===== src/rtl/goose_hit_detect_if.sv =====
// Pixel/frame strobes from the renderers and the collision/score results
// returned to the game logic.
interface goose_hit_detect_if;
  logic        pixel_tick;
  logic        frame_tick;
  logic [9:0]  x;
  logic [9:0]  y;
  logic        goose;
  logic        obstacle;
  logic        check_hit;
  logic [15:0] score;
  logic [9:0]  hit_x;
  logic [9:0]  hit_y;

  modport master (
    output pixel_tick, frame_tick, x, y, goose, obstacle,
    input  check_hit, score, hit_x, hit_y
  );

  modport slave (
    input  pixel_tick, frame_tick, x, y, goose, obstacle,
    output check_hit, score, hit_x, hit_y
  );
endinterface


===== src/rtl/goose_hit_detect.sv =====
// Per-frame goose/obstacle collision judge with a 4-digit BCD score.
// Overlap pixels are counted during RUN; at frame end either a hit is
// declared (terminal until reset) or the frame counts toward the score.
module goose_hit_detect #(
  parameter int H_ACTIVE      = 640,
  parameter int V_ACTIVE      = 480,
  parameter int HIT_THRESHOLD = 4,
  parameter int SCORE_DIV     = 6
) (
  input  logic              clk,
  input  logic              reset,
  goose_hit_detect_if.slave bus
);

  localparam logic [10:0] H_LIM    = 11'(H_ACTIVE);
  localparam logic [10:0] V_LIM    = 11'(V_ACTIVE);
  localparam logic [7:0]  THRESH   = 8'(HIT_THRESHOLD);
  localparam logic [7:0]  DIV_LAST = 8'(SCORE_DIV - 1);

  typedef enum logic [1:0] {
    IDLE = 2'd0,
    RUN  = 2'd1,
    HIT  = 2'd2
  } state_t;

  state_t      state;
  logic [7:0]  ovl_cnt;
  logic [7:0]  frame_cnt;
  logic [9:0]  cand_x;
  logic [9:0]  cand_y;
  logic [9:0]  hit_x_r;
  logic [9:0]  hit_y_r;
  logic [15:0] score_r;
  logic        check_hit_r;
  logic        qual;

  // BCD +1 with ripple carry between digits; 9999 holds.
  function automatic logic [15:0] bcd_inc(input logic [15:0] v);
    logic [15:0] r;
    logic        carry;
    r     = v;
    carry = 1'b1;
    if (v != 16'h9999) begin
      for (int i = 0; i < 4; i++) begin
        if (carry) begin
          if (r[i*4 +: 4] == 4'd9) begin
            r[i*4 +: 4] = 4'd0;
          end else begin
            r[i*4 +: 4] = r[i*4 +: 4] + 4'd1;
            carry       = 1'b0;
          end
        end
      end
    end
    return r;
  endfunction

  // A pixel counts only when both sprites cover it inside the visible area;
  // a coincident frame_tick wins and the pixel is dropped.
  always_comb begin
    qual = bus.pixel_tick & bus.goose & bus.obstacle &
           ({1'b0, bus.x} < H_LIM) & ({1'b0, bus.y} < V_LIM) &
           ~bus.frame_tick;
  end

  // Game state, overlap counting, first-overlap capture and scoring.
  always_ff @(posedge clk or posedge reset) begin
    if (reset) begin
      state       <= IDLE;
      ovl_cnt     <= 8'd0;
      frame_cnt   <= 8'd0;
      cand_x      <= 10'd0;
      cand_y      <= 10'd0;
      hit_x_r     <= 10'd0;
      hit_y_r     <= 10'd0;
      score_r     <= 16'h0000;
      check_hit_r <= 1'b0;
    end else begin
      case (state)
        IDLE: begin
          if (bus.frame_tick) state <= RUN;
        end
        RUN: begin
          if (bus.frame_tick) begin
            ovl_cnt <= 8'd0;
            if (ovl_cnt >= THRESH) begin
              state       <= HIT;
              check_hit_r <= 1'b1;
              hit_x_r     <= cand_x;
              hit_y_r     <= cand_y;
            end else if (frame_cnt == DIV_LAST) begin
              frame_cnt <= 8'd0;
              score_r   <= bcd_inc(score_r);
            end else begin
              frame_cnt <= frame_cnt + 8'd1;
            end
          end else if (qual) begin
            // Count is zero only before the first overlap of the frame.
            if (ovl_cnt == 8'd0) begin
              cand_x <= bus.x;
              cand_y <= bus.y;
            end
            if (ovl_cnt < THRESH) ovl_cnt <= ovl_cnt + 8'd1;
          end
        end
        HIT: begin
          state <= HIT;
        end
        default: state <= IDLE;
      endcase
    end
  end

  assign bus.check_hit = check_hit_r;
  assign bus.score     = score_r;
  assign bus.hit_x     = hit_x_r;
  assign bus.hit_y     = hit_y_r;

endmodule


===== src/flat_wrapper.sv =====
// flat-port wrapper written by rule: the top's interface ports become plain ports
module goose_hit_detect_flat 
#(
  parameter int H_ACTIVE      = 640,
  parameter int V_ACTIVE      = 480,
  parameter int HIT_THRESHOLD = 4,
  parameter int SCORE_DIV     = 6
)
  (clk, reset, bus_pixel_tick, bus_frame_tick, bus_x, bus_y, bus_goose, bus_obstacle, bus_check_hit, bus_score, bus_hit_x, bus_hit_y);
  goose_hit_detect_if bus_i ();
  input  logic clk;
  input  logic reset;
  input wire logic [$bits(bus_i.pixel_tick)-1:0] bus_pixel_tick;
  input wire logic [$bits(bus_i.frame_tick)-1:0] bus_frame_tick;
  input wire logic [$bits(bus_i.x)-1:0] bus_x;
  input wire logic [$bits(bus_i.y)-1:0] bus_y;
  input wire logic [$bits(bus_i.goose)-1:0] bus_goose;
  input wire logic [$bits(bus_i.obstacle)-1:0] bus_obstacle;
  output wire logic [$bits(bus_i.check_hit)-1:0] bus_check_hit;
  output wire logic [$bits(bus_i.score)-1:0] bus_score;
  output wire logic [$bits(bus_i.hit_x)-1:0] bus_hit_x;
  output wire logic [$bits(bus_i.hit_y)-1:0] bus_hit_y;
  assign bus_i.pixel_tick = bus_pixel_tick;
  assign bus_i.frame_tick = bus_frame_tick;
  assign bus_i.x = bus_x;
  assign bus_i.y = bus_y;
  assign bus_i.goose = bus_goose;
  assign bus_i.obstacle = bus_obstacle;
  assign bus_check_hit = bus_i.check_hit;
  assign bus_score = bus_i.score;
  assign bus_hit_x = bus_i.hit_x;
  assign bus_hit_y = bus_i.hit_y;
  goose_hit_detect #(.H_ACTIVE(H_ACTIVE), .V_ACTIVE(V_ACTIVE), .HIT_THRESHOLD(HIT_THRESHOLD), .SCORE_DIV(SCORE_DIV)) u_core (.clk(clk), .reset(reset), .bus(bus_i));
endmodule

===== config.mk =====
export PLATFORM = asap7
export DESIGN_NAME = goose_hit_detect_flat
export DESIGN_NICKNAME = d
export VERILOG_FILES = /design/src/rtl/goose_hit_detect_if.sv /design/src/rtl/goose_hit_detect.sv /design/src/flat_wrapper.sv
export SDC_FILE = /design/constraint.sdc
export NUM_CORES = 1
export LEC_CHECK = 0
export ABC_AREA = 1
export BUFFER_PORTS_ARGS = -buffer_cell BUFx2_ASAP7_75t_R
export CAP_MARGIN = 5
export CORE_ASPECT_RATIO = 1.5
export CORE_MARGIN = 1.5
export CORE_UTILIZATION = 50
export CORNER = TC
export DETAILED_ROUTE_END_ITERATION = 10
export GPL_TIMING_DRIVEN = 0
export MAX_ROUTING_LAYER = M5
export PLACE_DENSITY = 0.72
export REMOVE_ABC_BUFFERS = 1
export SYNTH_ARGS = -nofsm -noshare
export SYNTH_HDL_FRONTEND = slang
export SYNTH_SLANG_ARGS = --single-unit

===== constraint.sdc =====
# times in ps, capacitances in fF
create_clock -name clk -period 301 [get_ports clk]
set_clock_uncertainty 20 [all_clocks]
set_input_delay 30.1 -clock clk [delete_from_list [all_inputs] [get_ports clk]]
set_output_delay 30.1 -clock clk [all_outputs]
set_load 1 [all_outputs]

=== Word-level counts from Yosys, hierarchy flattened ===
Index checks and enable logic that the tools add are counted.

* Reduce and logical (&&, ||, !) cells: 13
* Mux-type cells: 32
* Bitwise operators: 7
* Add/subtract/negate cells: 6
* Equality and inequality tests: 11
* Magnitude comparators: 4

{| class="wikitable"
|+ Operators with widths
! kind !! count
|-
| 8-bit two-way mux || 4
|-
| 1-bit two-way mux || 20
|-
| 6-bit AND reduction || 3
|-
| 4-bit by 1-bit adder with 4-bit output (second input constant) || 4
|-
| 8-bit by 1-bit adder with 8-bit output (second input constant) || 2
|-
| 4-bit equality test (second input constant) || 4
|-
| 4-bit two-way mux || 4
|-
| 16-bit inequality test (second input constant) || 1
|-
| 3-bit AND reduction || 4
|-
| 10-bit less-than comparator (second input constant) || 1
|-
| 10-bit by 9-bit less-than comparator with 1-bit output (second input constant) || 1
|-
| 8-bit by 3-bit equality test with 1-bit output (second input constant) || 1
|-
| 8-bit by 3-bit >= comparator with 1-bit output (second input constant) || 1
|-
| 8-bit zero test || 1
|-
| 8-bit by 3-bit less-than comparator with 1-bit output (second input constant) || 1
|-
| 2-bit two-way mux || 3
|-
| 2-bit one-hot mux with 3 select lines || 1
|-
| 1-bit AND || 5
|-
| 5-bit AND reduction || 1
|-
| 2-bit inequality test (second input constant) || 2
|-
| 4-bit AND reduction || 1
|-
| 2-bit nonzero test || 2
|-
| 2-bit by 1-bit equality test with 1-bit output (second input constant) || 1
|-
| 2-bit equality test (second input constant) || 1
|-
| 3 further kinds || 4
|}

* Register bits: 75
* Bits of input ports: 26
* Word-level logic and storage cells: 85

=== Longest topological paths before layout ===
Gate-level depths: netlist of the first run.

* Depth in word-level cells: 20
* Gate-level depth with buffers: 9

=== Worst setup path before layout of the first run ===
No wires, ideal clock.

* Kind: flip-flop to flip-flop
* Start: reg u_core.score_r[0], in the netlist u_core.bus.score[0]
* End: reg u_core.score_r[11], in the netlist u_core.bus.score[11]
* Buffers on the path: 0
* Arrival time: 250.4 ps
* Stages on the path, launching flop included: 10
* Period minus slack after synthesis: 298.9 ps
* Required time: 252.5 ps
* Slack: 2.1 ps
* Path through: DFFASRHQNx1 INVx5 NAND2x2 NOR2x2 NAND2x2 OAI21x1 NOR2x2 NAND2x1 INVx2 OAI21x1

* Cells in the longest elaborated chain, start to end: 14
* Elaborated cells between the ends (all ways): 15
* Those cells by class: 2 x eq/ne; 12 x mux; 1 x reduce/logical

{| class="wikitable"
|+ RTL lines
! element !! line !! source
|-
| from (decl) || goose_hit_detect.sv:33 || <nowiki>logic [15:0] score_r;</nowiki>
|-
| from (signal assigned) || goose_hit_detect.sv:93 || <nowiki>score_r <= bcd_inc(score_r);</nowiki>
|-
| 4-bit equality test || goose_hit_detect.sv:46 || <nowiki>if (r[i*4 +: 4] == 4'd9) begin</nowiki>
|-
| 1-bit two-way mux || goose_hit_detect.sv:46 ||
|-
| 1-bit two-way mux || goose_hit_detect.sv:43 || <nowiki>if (v != 16'h9999) begin</nowiki>
|-
| 1-bit two-way mux || goose_hit_detect.sv:91 || <nowiki>end else if (frame_cnt == DIV_LAST) begin</nowiki>
|-
| 1-bit two-way mux || goose_hit_detect.sv:86 || <nowiki>if (ovl_cnt >= THRESH) begin</nowiki>
|-
| 1-bit two-way mux || goose_hit_detect.sv:84 || <nowiki>if (bus.frame_tick) begin</nowiki>
|-
| 1-bit two-way mux || goose_hit_detect.sv:79 || <nowiki>case (state)</nowiki>
|-
| 1-bit two-way mux || goose_hit_detect.sv:45 || <nowiki>if (carry) begin</nowiki>
|-
| 1-bit two-way mux || goose_hit_detect.sv:43 ||
|-
| 1-bit two-way mux || goose_hit_detect.sv:91 ||
|-
| 1-bit two-way mux || goose_hit_detect.sv:86 ||
|-
| 1-bit two-way mux || goose_hit_detect.sv:84 ||
|-
| 1-bit two-way mux || goose_hit_detect.sv:79 ||
|-
| 6-bit AND reduction (no line) (*) || - ||
|}

Mark *: on every way between the ends. The rest lies on a longest branch, timed or not. The select of a mux whose other input is x is not followed.
A chain may end at the register's enable or synchronous reset.

=== Worst setup path after layout of the first run ===
* Start: reg u_core.ovl_cnt[7]
* End: reg u_core.score_r[3], in the netlist u_core.bus.score[3]

* Cells in the longest elaborated chain, start to end: 3

{| class="wikitable"
|+ RTL lines
! element !! line !! source
|-
| from (decl) || goose_hit_detect.sv:27 || <nowiki>logic [7:0] ovl_cnt;</nowiki>
|-
| from (signal assigned) || goose_hit_detect.sv:103 || <nowiki>if (ovl_cnt < THRESH) ovl_cnt <= ovl_cnt + 8'd1;</nowiki>
|-
| 8-bit by 3-bit >= comparator with 1-bit output || goose_hit_detect.sv:86 ||
|-
| 1-bit NOT (no line) || - ||
|-
| 5-bit AND reduction (no line) || - ||
|}

No other way between the ends.

==> results of run 1 <==
## final timing paths
check	from	end
setup / recovery	u_core.ovl_cnt[7]	u_core.bus.score[3]
hold / removal	reset	u_core.bus.score[0]
setup reg to reg	u_core.ovl_cnt[7]	u_core.bus.score[3]
hold reg to reg	u_core.bus.score[7]	u_core.bus.score[7]
max in group asynchronous	reset	u_core.cand_y[5]
min in group clk	bus_frame_tick	u_core.ovl_cnt[0]
## cell families (layout without fill, tap and decap cells)
family	Yosys count	after routing	synth area share, %
AND/OR/NAND/NOR	125	127	21.3
other	1	75	0.0748
XOR/XNOR	15	15	4.16
AO/OA/AOI/OAI	87	87	16.0
buffers and inverters	111	276	9.82
flip-flops	75	75	48.6
## state kept, by name, indices dropped and copies added (netlist names)
| name | count |
|---|---|
| u_core.bus.score | 16 |
| u_core.bus.hit_x | 10 |
| u_core.bus.hit_y | 10 |
| u_core.cand_x | 10 |
| u_core.cand_y | 10 |
| u_core.frame_cnt | 8 |
| u_core.ovl_cnt | 8 |
| u_core.state | 2 |
| u_core.bus.check_hit | 1 |
## metal layers
| layer | up-vias | wire, um | global-route usage (%) |
|---|---|---|---|
| M2 | 2275 | 374 | 14.4 |
| M6 | 0 | 0 | - |
| M5 | 0 | 42 | 2.59 |
| M3 | 191 | 601 | 16.2 |
| M1 | 1647 | - | - |
| M7 | - | 0 | - |
| M4 | 45 | 88 | 2.20 |
## through the flow
stage	utilization (%)	hold slack [ps]	setup slack, ps	instance area (um^2)	cells
2_1_floorplan	-	14.2	-150	60.6	477
3_3_place_gp	59.6	32.0	-212	67.9	635
3_5_place_dp	60.6	32.1	-220	69.1	640
4_1_cts	68.2	0.548	-12.9	77.8	737
5_1_grt	69.5	0.512	-3.98	79.2	751
6_report	69.5	1.53	2.86	79.2	751
## area by class of cell
cell class / instances / area (um^2)
inverter: 100 / 4.68
timing repair buffer: 160 / 13.2
tie: 75 / 3.28
tap: 96 / 2.80
fill: 603 / 34.8
multi-input combinational: 229 / 25.1
clock inverter: 3 / 0.233
sequential: 75 / 28.4
clock buffer: 13 / 1.55
## Yosys cell counts
master       instances
AND2x2               4
AND3x1               7
AND4x1               3
AO21x1              27
AOI211x1             1
AOI21x1              5
BUFx12f              1
BUFx2                5
BUFx3                4
BUFx4f               1
DFFASRHQNx1         75
INVx1               88
INVx2                8
INVx3                2
INVx4                1
INVx5                1
NAND2x1             35
NAND2x2              4
NAND3x1              8
NOR2x1              50
NOR2x2               6
NOR3x1               1
NOR3x2               1
OA211x2              1
OA21x2               3
OAI21x1             50
OR2x2                1
OR3x1                3
OR4x1                2
TIEHIx1              1
XNOR2x2              1
XOR2x1               2
XOR2x2              12
## critical path: cells and delay by family, from the launching register on
kind,cells,cell delay (ps)
and+or+nand+nor,5,120
AOI/OAI and AO/OA,1,17
buffers and inverters,2,51
DFF,1,69
## power breakdown
part	switching [uW]	internal (uW)	total (uW)
combinational	111	104	215
sequential	32.7	297	330
clock	103	97.1	200
total	247	498	745
## timing repair
action / CTS / global route
pin swaps: 10 / 8
hold buffers: 61 / 0
setup endpoints to repair: 64 / 53
endpoints found under the hold margin: 44 / 0
gates cloned: 3 / 0
gates resized for setup: 7 / 6
setup buffers: 17 / 14
==> metrics.txt, run 1 <==
htree depth 3; max-cap violations 0; sequential area share after synthesis 48.6%; n_diodes 0; drt first pass iters 3; minimum clock period 298 ps; CTS tree done; Worst Max-Slew Pin Slew 132 ps; Power Dens Cells 9400 nW/um^2; DR vias/cell 5.54; vias in the first global route 4042; Worst setup EP type register; CTS sink cnt 75; cells along the critical path NAND2x1, NOR3x2, NAND2x2, BUFx6f, NOR2x2, BUFx6f, NOR2x1, AO21x1; synth top area cells DFFASRHQNx1 49%, OAI21x1 10%, NOR2x1 7.5%; Area Growth Syn to Fin 35.5%; DRT antenna net count 0; CP required 327 ps; CP Data Arrival Time 324 ps; initial core utilization 51.3%; status completed; Critical-path top delay cell DFFASRHQNx1; Routed Wire Length 1110 um; ratio of final minimum period to clock period 99.0%; IO Port Bufs 62; top-level port count 63; Core Region 114 um^2; Synthesis Warnings 1; relative slew slack 58.8%; Starting DRT DRC Count 117; Yosys top cell by area DFFASRHQNx1; Final Max Tran Viols 0; Fin. Hold Viols 0; CP most frequent cell BUFx6f; most common cell after layout, fill and taps aside BUFx2; type of origin of the critical path register; first-pass GRT wire length 1820 um; insertion delay to the later sink of the worst-skew pair 63 ps; layout cell share with drive strength beyond 1 35.3%; Setup TNS 0 ps; die footprint 192 um^2; detailed-route via count 4158; Synth Instances 414; Post-Syn Area 58.5 um^2; total power 745 uW; DRC viols 0; Cell variety after synth 33; Setup-failing EPs final 0; mean post-synth cell area 0.141 um^2; R2R Setup Slk 3 ps; row cnt 48; reg2reg path depth 8; DR WL/cell 1.47 um; Max stage delay on crit path 69 ps; largest net degree at the start of global routing 29; Die Wd 11.8 um; GRT Util Overall 9.54%; Root Driver BUFx4; clk buf depth 2; # nets final 676; RSZ-0062 raised after global routing yes; Max IR drop VDD 0.00289 V; count of state elements after synthesis 75; gpl congestion 0.598; leading cell types in the layout, fill and taps excluded 124 x BUFx2, 86 x INVx1, 75 x DFFASRHQNx1, 75 x TIEHIx1, 50 x OAI21x1; total grt overflow 0; min-delay worst type in2async; Clock transition at path regs 24 ps; Crit Path Class reg2reg; Num CTS Buffers 9; Crit Path Max Fanout 6; FMAX 3350 MHz; die height 16.2 um; Detailed Place HPWL 753 um; post-synth top area share 48.6%; static leakage 0.0643 uW
Power figures use the tool's default switching activity.
==> inputs of run 2 (changes only) <==
--- a/config.mk
+++ b/config.mk
@@ -7,16 +7,17 @@
 export LEC_CHECK = 0
 export ABC_AREA = 1
 export BUFFER_PORTS_ARGS = -buffer_cell BUFx2_ASAP7_75t_R
-export CAP_MARGIN = 5
+export CAP_MARGIN = 20
 export CORE_ASPECT_RATIO = 1.5
 export CORE_MARGIN = 1.5
-export CORE_UTILIZATION = 50
+export CORE_UTILIZATION = 45
 export CORNER = TC
 export DETAILED_ROUTE_END_ITERATION = 10
 export GPL_TIMING_DRIVEN = 0
 export MAX_ROUTING_LAYER = M5
-export PLACE_DENSITY = 0.72
+export PLACE_DENSITY = 0.66
 export REMOVE_ABC_BUFFERS = 1
+export SLEW_MARGIN = 20
 export SYNTH_ARGS = -nofsm -noshare
 export SYNTH_HDL_FRONTEND = slang
 export SYNTH_SLANG_ARGS = --single-unit
==> metrics.txt, run 2 (synthesis gave the netlist of run 1 again) <==
relative slew slack 60.2%; Area Growth Syn to Fin 35.1%; placed cells 648; layout cell share with drive strength beyond 1 34.9%; static leakage 0.0637 uW; gpl congestion 0.551; vias in the first global route 4041; Starting DRT DRC Count 75; ratio of final minimum period to clock period 97.5%; min-delay worst type in2reg; DR WL/cell 1.44 um; Worst Max-Slew Pin Slew 127 ps; DRC viols 0; n_diodes 0; Die Wd 12.3 um; die footprint 209 um^2; Max IR drop VDD 0.00258 V; Hold Crit Start bus_frame_tick; first-pass GRT wire length 1820 um; clk buf depth 2; Fin. Hold Viols 0; total grt overflow 0; minimum clock period 293 ps; most common cell after layout, fill and taps aside BUFx2; GRT Util Overall 8.67%; Final Max Tran Viols 0; drt first pass iters 3; Worst setup EP type register; # nets final 675; row cnt 51; FMAX 3410 MHz; Power Dens Cells 9350 nW/um^2; CP startpoint u_core.ovl_cnt[4]; type of origin of the critical path register; largest net degree at the start of global routing 38; DR vias/cell 5.34; status completed; CTS tree done; Filler Cell Count 673; detailed-route via count 4035; non-filler instance count after layout 756; R2R Path Start u_core.ovl_cnt[4]; total power 738 uW; Num CTS Buffers 9; Routed Wire Length 1090 um; die height 17.0 um; Crit Path Max Fanout 5; top-level port count 63; insertion delay to the later sink of the worst-skew pair 64 ps; CP required 325 ps; CTS sink cnt 75; leading cell types in the layout, fill and taps excluded 125 x BUFx2, 86 x INVx1, 75 x DFFASRHQNx1, 75 x TIEHIx1, 50 x OAI21x1; IO Port Bufs 62; max-cap violations 0; Crit Path Class reg2reg; DRT antenna net count 0; Clock transition at path regs 25 ps; htree depth 3; Detailed Place HPWL 777 um; Root Driver BUFx4; RSZ-0062 raised after global routing yes; max reg flops 16; Core Region 128 um^2; CP Data Arrival Time 318 ps; initial core utilization 45.7%; Setup-failing EPs final 0
-- run 2: cell types whose count changed in the layout (fill, tap and decap cells not counted), moves of 2 or more --
cell,delta
BUFx6f,+2
NAND2x1,+2
NAND2x2,-2
BUFx4f,-2
-- run 2: metal layers --
metal	share of wire [%]	vias up	track usage, %	wire length [um]
M7	0	-	-	0
M6	0	0	-	0
M5	4.4	0	2.44	48
M4	6.7	40	2.28	73
M3	55	150	14.9	602
M2	34	2202	12.6	366
M1	-	1643	-	-
-- run 2: path summary, 6_finish.rpt --
path                                              to  slack [ps]  depth (start not counted)
worst min-delay path               u_core.ovl_cnt[0]           2                          4
worst max-delay path            u_core.bus.score[11]           8                          8
min in group asynchronous        u_core.bus.score[4]          14                          6
worst min register to register   u_core.bus.score[7]          40                          1
worst max register to register  u_core.bus.score[11]           8                          8
max in group asynchronous        u_core.bus.hit_y[7]         183                          7
-- run 2: stage by stage --
stage | hold WS [ps] | util [%] | cell area [um^2] | worst slack, ps | setup TNS (ps)
global route | 0.975 | 61.8 | 79.0 | -2.01 | -11.6
global placement | 31.9 | 53.3 | 68.1 | -216 | -8675
CTS | 0.990 | 60.7 | 77.6 | 0.689 | 0
detailed placement | 19.2 | 54.4 | 69.5 | -126 | -2972
finish | 2.40 | 61.8 | 79.0 | 7.62 | 0
floorplan | 14.2 | - | 60.6 | -150 | -4561
-- run 2: where the power goes --
part	total [uW]	leakage [uW]	internal (uW)	switching, uW
clock	195	0.00211	86.6	109
sequential	329	0.0122	297	32.5
combinational	214	0.0493	104	110
total	738	0.0637	487	251
-- run 2: final cells by class --
| class | count | area [um^2] | area share (%) |
|---|---|---|---|
| tie cells | 75 | 3.28 | 4.15 |
| clock buffers | 11 | 1.30 | 1.64 |
| repair buffers | 160 | 13.1 | 16.6 |
| clock inverters | 5 | 0.423 | 0.535 |
| well taps | 102 | 2.97 | 3.77 |
| multi-input cells | 228 | 24.8 | 31.4 |
| flip-flops and latches | 75 | 28.4 | 36.0 |
| inverters | 100 | 4.69 | 5.94 |
-- run 2: critical path, stage by stage, from the launching register on --
cell and delay (ps):
DFFASRHQNx1 66, NAND2x1 31, NOR3x2 34, NAND2x2 31, BUFx6f 24, NOR2x2 12, NAND2x1 23, INVx2 17
OAI21x1 14
-- run 2: repair_timing --
action                     in CTS  in global routing
resized for setup               7                  1
pin swaps                       6                  5
setup endpoints to repair      61                 26
hold buffers                   63                  0
setup buffers                  12                 15
hold endpoints to repair       62                  0
cloned                          1                  1
==> inputs of run 3 (changes only) <==
==> constraint.sdc (replaced) <==
# times in ps, capacitances in fF
create_clock -name clk -period 250 [get_ports clk]
set_clock_uncertainty 20 [all_clocks]
set_input_delay 25 -clock clk [delete_from_list [all_inputs] [get_ports clk]]
set_output_delay 25 -clock clk [all_outputs]
set_load 1 [all_outputs]
==> metrics.txt, run 3 (synthesis gave the netlist of run 1 again) <==
Setup-failing EPs final 65; CTS tree done; status complete, but fails checks; Num CTS Buffers 9; Filler Cell Count 678; vias in the first global route 4284; insertion delay to the later sink of the worst-skew pair 64 ps; pre-CTS WS -177 ps; Starting DRT DRC Count 87; most common cell after layout, fill and taps aside BUFx2; Routed Wire Length 1180 um; initial core utilization 45.7%; top-level port count 63; first-pass GRT wire length 1950 um; gpl congestion 0.551; Crit Path Max Fanout 7; drt first pass iters 4; CTS sink cnt 75; DRC viols 0; Crit Path Class reg2reg; Detailed Place HPWL 777 um; relative slew slack 70.0%; largest net degree at the start of global routing 38; DR vias/cell 5.32; Root Driver BUFx4; layout cell share with drive strength beyond 1 39.9%; IO Port Bufs 62; violated checks setup timing; Die Wd 12.3 um; RSZ-0062 raised after global routing yes; CP endpoint u_core.cand_y[1]; Max IR drop VDD 0.00315 V; Setup TNS -1657 ps; R2R Path Start u_core.ovl_cnt[6]; Area after DPL 69.5 um^2; total grt overflow 0; Setup WS post-layout -37.5 ps; final instance area 84.3 um^2; GRT Util Overall 9.37%; max-cap violations 0; minimum clock period 287 ps; Crit Reg-Reg Endpoint u_core.cand_y[1]; reg2reg path depth 8; clk buf depth 2; # nets final 717; n_diodes 0; die height 17.0 um; Fin. Hold Viols 0; FMAX 3480 MHz; max reg flops 16; htree depth 3; Worst setup EP type register; leading cell types in the layout, fill and taps excluded 127 x BUFx2, 84 x INVx1, 75 x DFFASRHQNx1, 75 x TIEHIx1, 53 x BUFx3; CP Data Arrival Time 314 ps; row cnt 51; Power Dens Cells 10800 nW/um^2; die footprint 209 um^2; detailed-route via count 4248; static leakage 0.0752 uW; CP startpoint u_core.ovl_cnt[6]; ratio of final minimum period to clock period 115%; DRT antenna net count 0; min-delay worst type in2reg; Worst Max-Slew Pin Slew 96.1 ps; CP required 276 ps; DR WL/cell 1.48 um; type of origin of the critical path register; Final Max Tran Viols 0; Area Growth Syn to Fin 44.2%; Core Region 128 um^2; Clock transition at path regs 26 ps; R2R Setup Slk -37 ps
run 3: cell count changes in the layout (fill, tap and decap cells not counted), sizes merged:
cell / change
NAND2: +1
BUF: +41
run 3: layout make-up:
cell class	instances	area, um^2	area share [%]
Inverter	100	4.84	5.74
Tap cell	102	2.97	3.53
Clock buffer	11	1.30	1.54
Timing Repair Buffer	201	17.7	21.0
Clock inverter	5	0.423	0.501
Sequential cell	75	28.4	33.7
Tie cell	75	3.28	3.89
Multi-Input combinational cell	229	25.3	30.0
run 3: metal layers:
layer | up-vias | share of wire (%) | wire [um] | GRT usage (%)
M1 | 1726 | - | - | -
M6 | 0 | 0 | 0 | -
M7 | - | 0 | 0 | -
M4 | 41 | 6.0 | 71 | 2.17
M3 | 158 | 57 | 667 | 16.6
M5 | 0 | 4.2 | 49 | 2.44
M2 | 2323 | 33 | 391 | 13.5
run 3: how the worst min path moves through the flow:
stage	startpoint	to	depth (start not counted)
after floorplan	bus_x[0]	u_core.cand_x[0]	2
after global placement	bus_y[1]	u_core.cand_y[1]	3
after detailed placement	reset	u_core.bus.score[3]	2
after CTS	bus_y[3]	u_core.cand_y[3]	6
after global routing	bus_x[1]	u_core.cand_x[1]	6
final	bus_y[0]	u_core.cand_y[0]	6
run 3: through the flow:
stage	hold WS, ps	instances	util (%)	power [uW]
finish	3.49	798	65.9	913
global route	0.399	798	65.9	952
CTS	0.638	777	64.2	906
detailed placement	14.1	648	54.4	644
global placement	26.8	641	53.3	636
floorplan	9.14	477	-	586
run 3: timing repair:
action	4_1_cts	5_1_grt
setup endpoints to repair	70	73
hold buffers	63	2
pin swaps	19	27
gates cloned	4	0
gates resized for setup	29	10
endpoints found under the hold margin	61	2
setup buffers	46	19
run 3: report_power, final:
part           switching [uW]  leakage (uW)  internal (uW)
Sequential               36.2        0.0122            357
Clock                     131       0.00211            104
Combinational             142        0.0608            142
run 3: critical path, stage by stage, from the launching register on:
cell and delay, ps:
DFFASRHQNx1 68, NAND2x1 32, NOR3x2 25, BUFx6f 24, NAND3x2 24, BUFx6f 27, BUFx12f 21, OAI21x1 13
OAI21x1 10
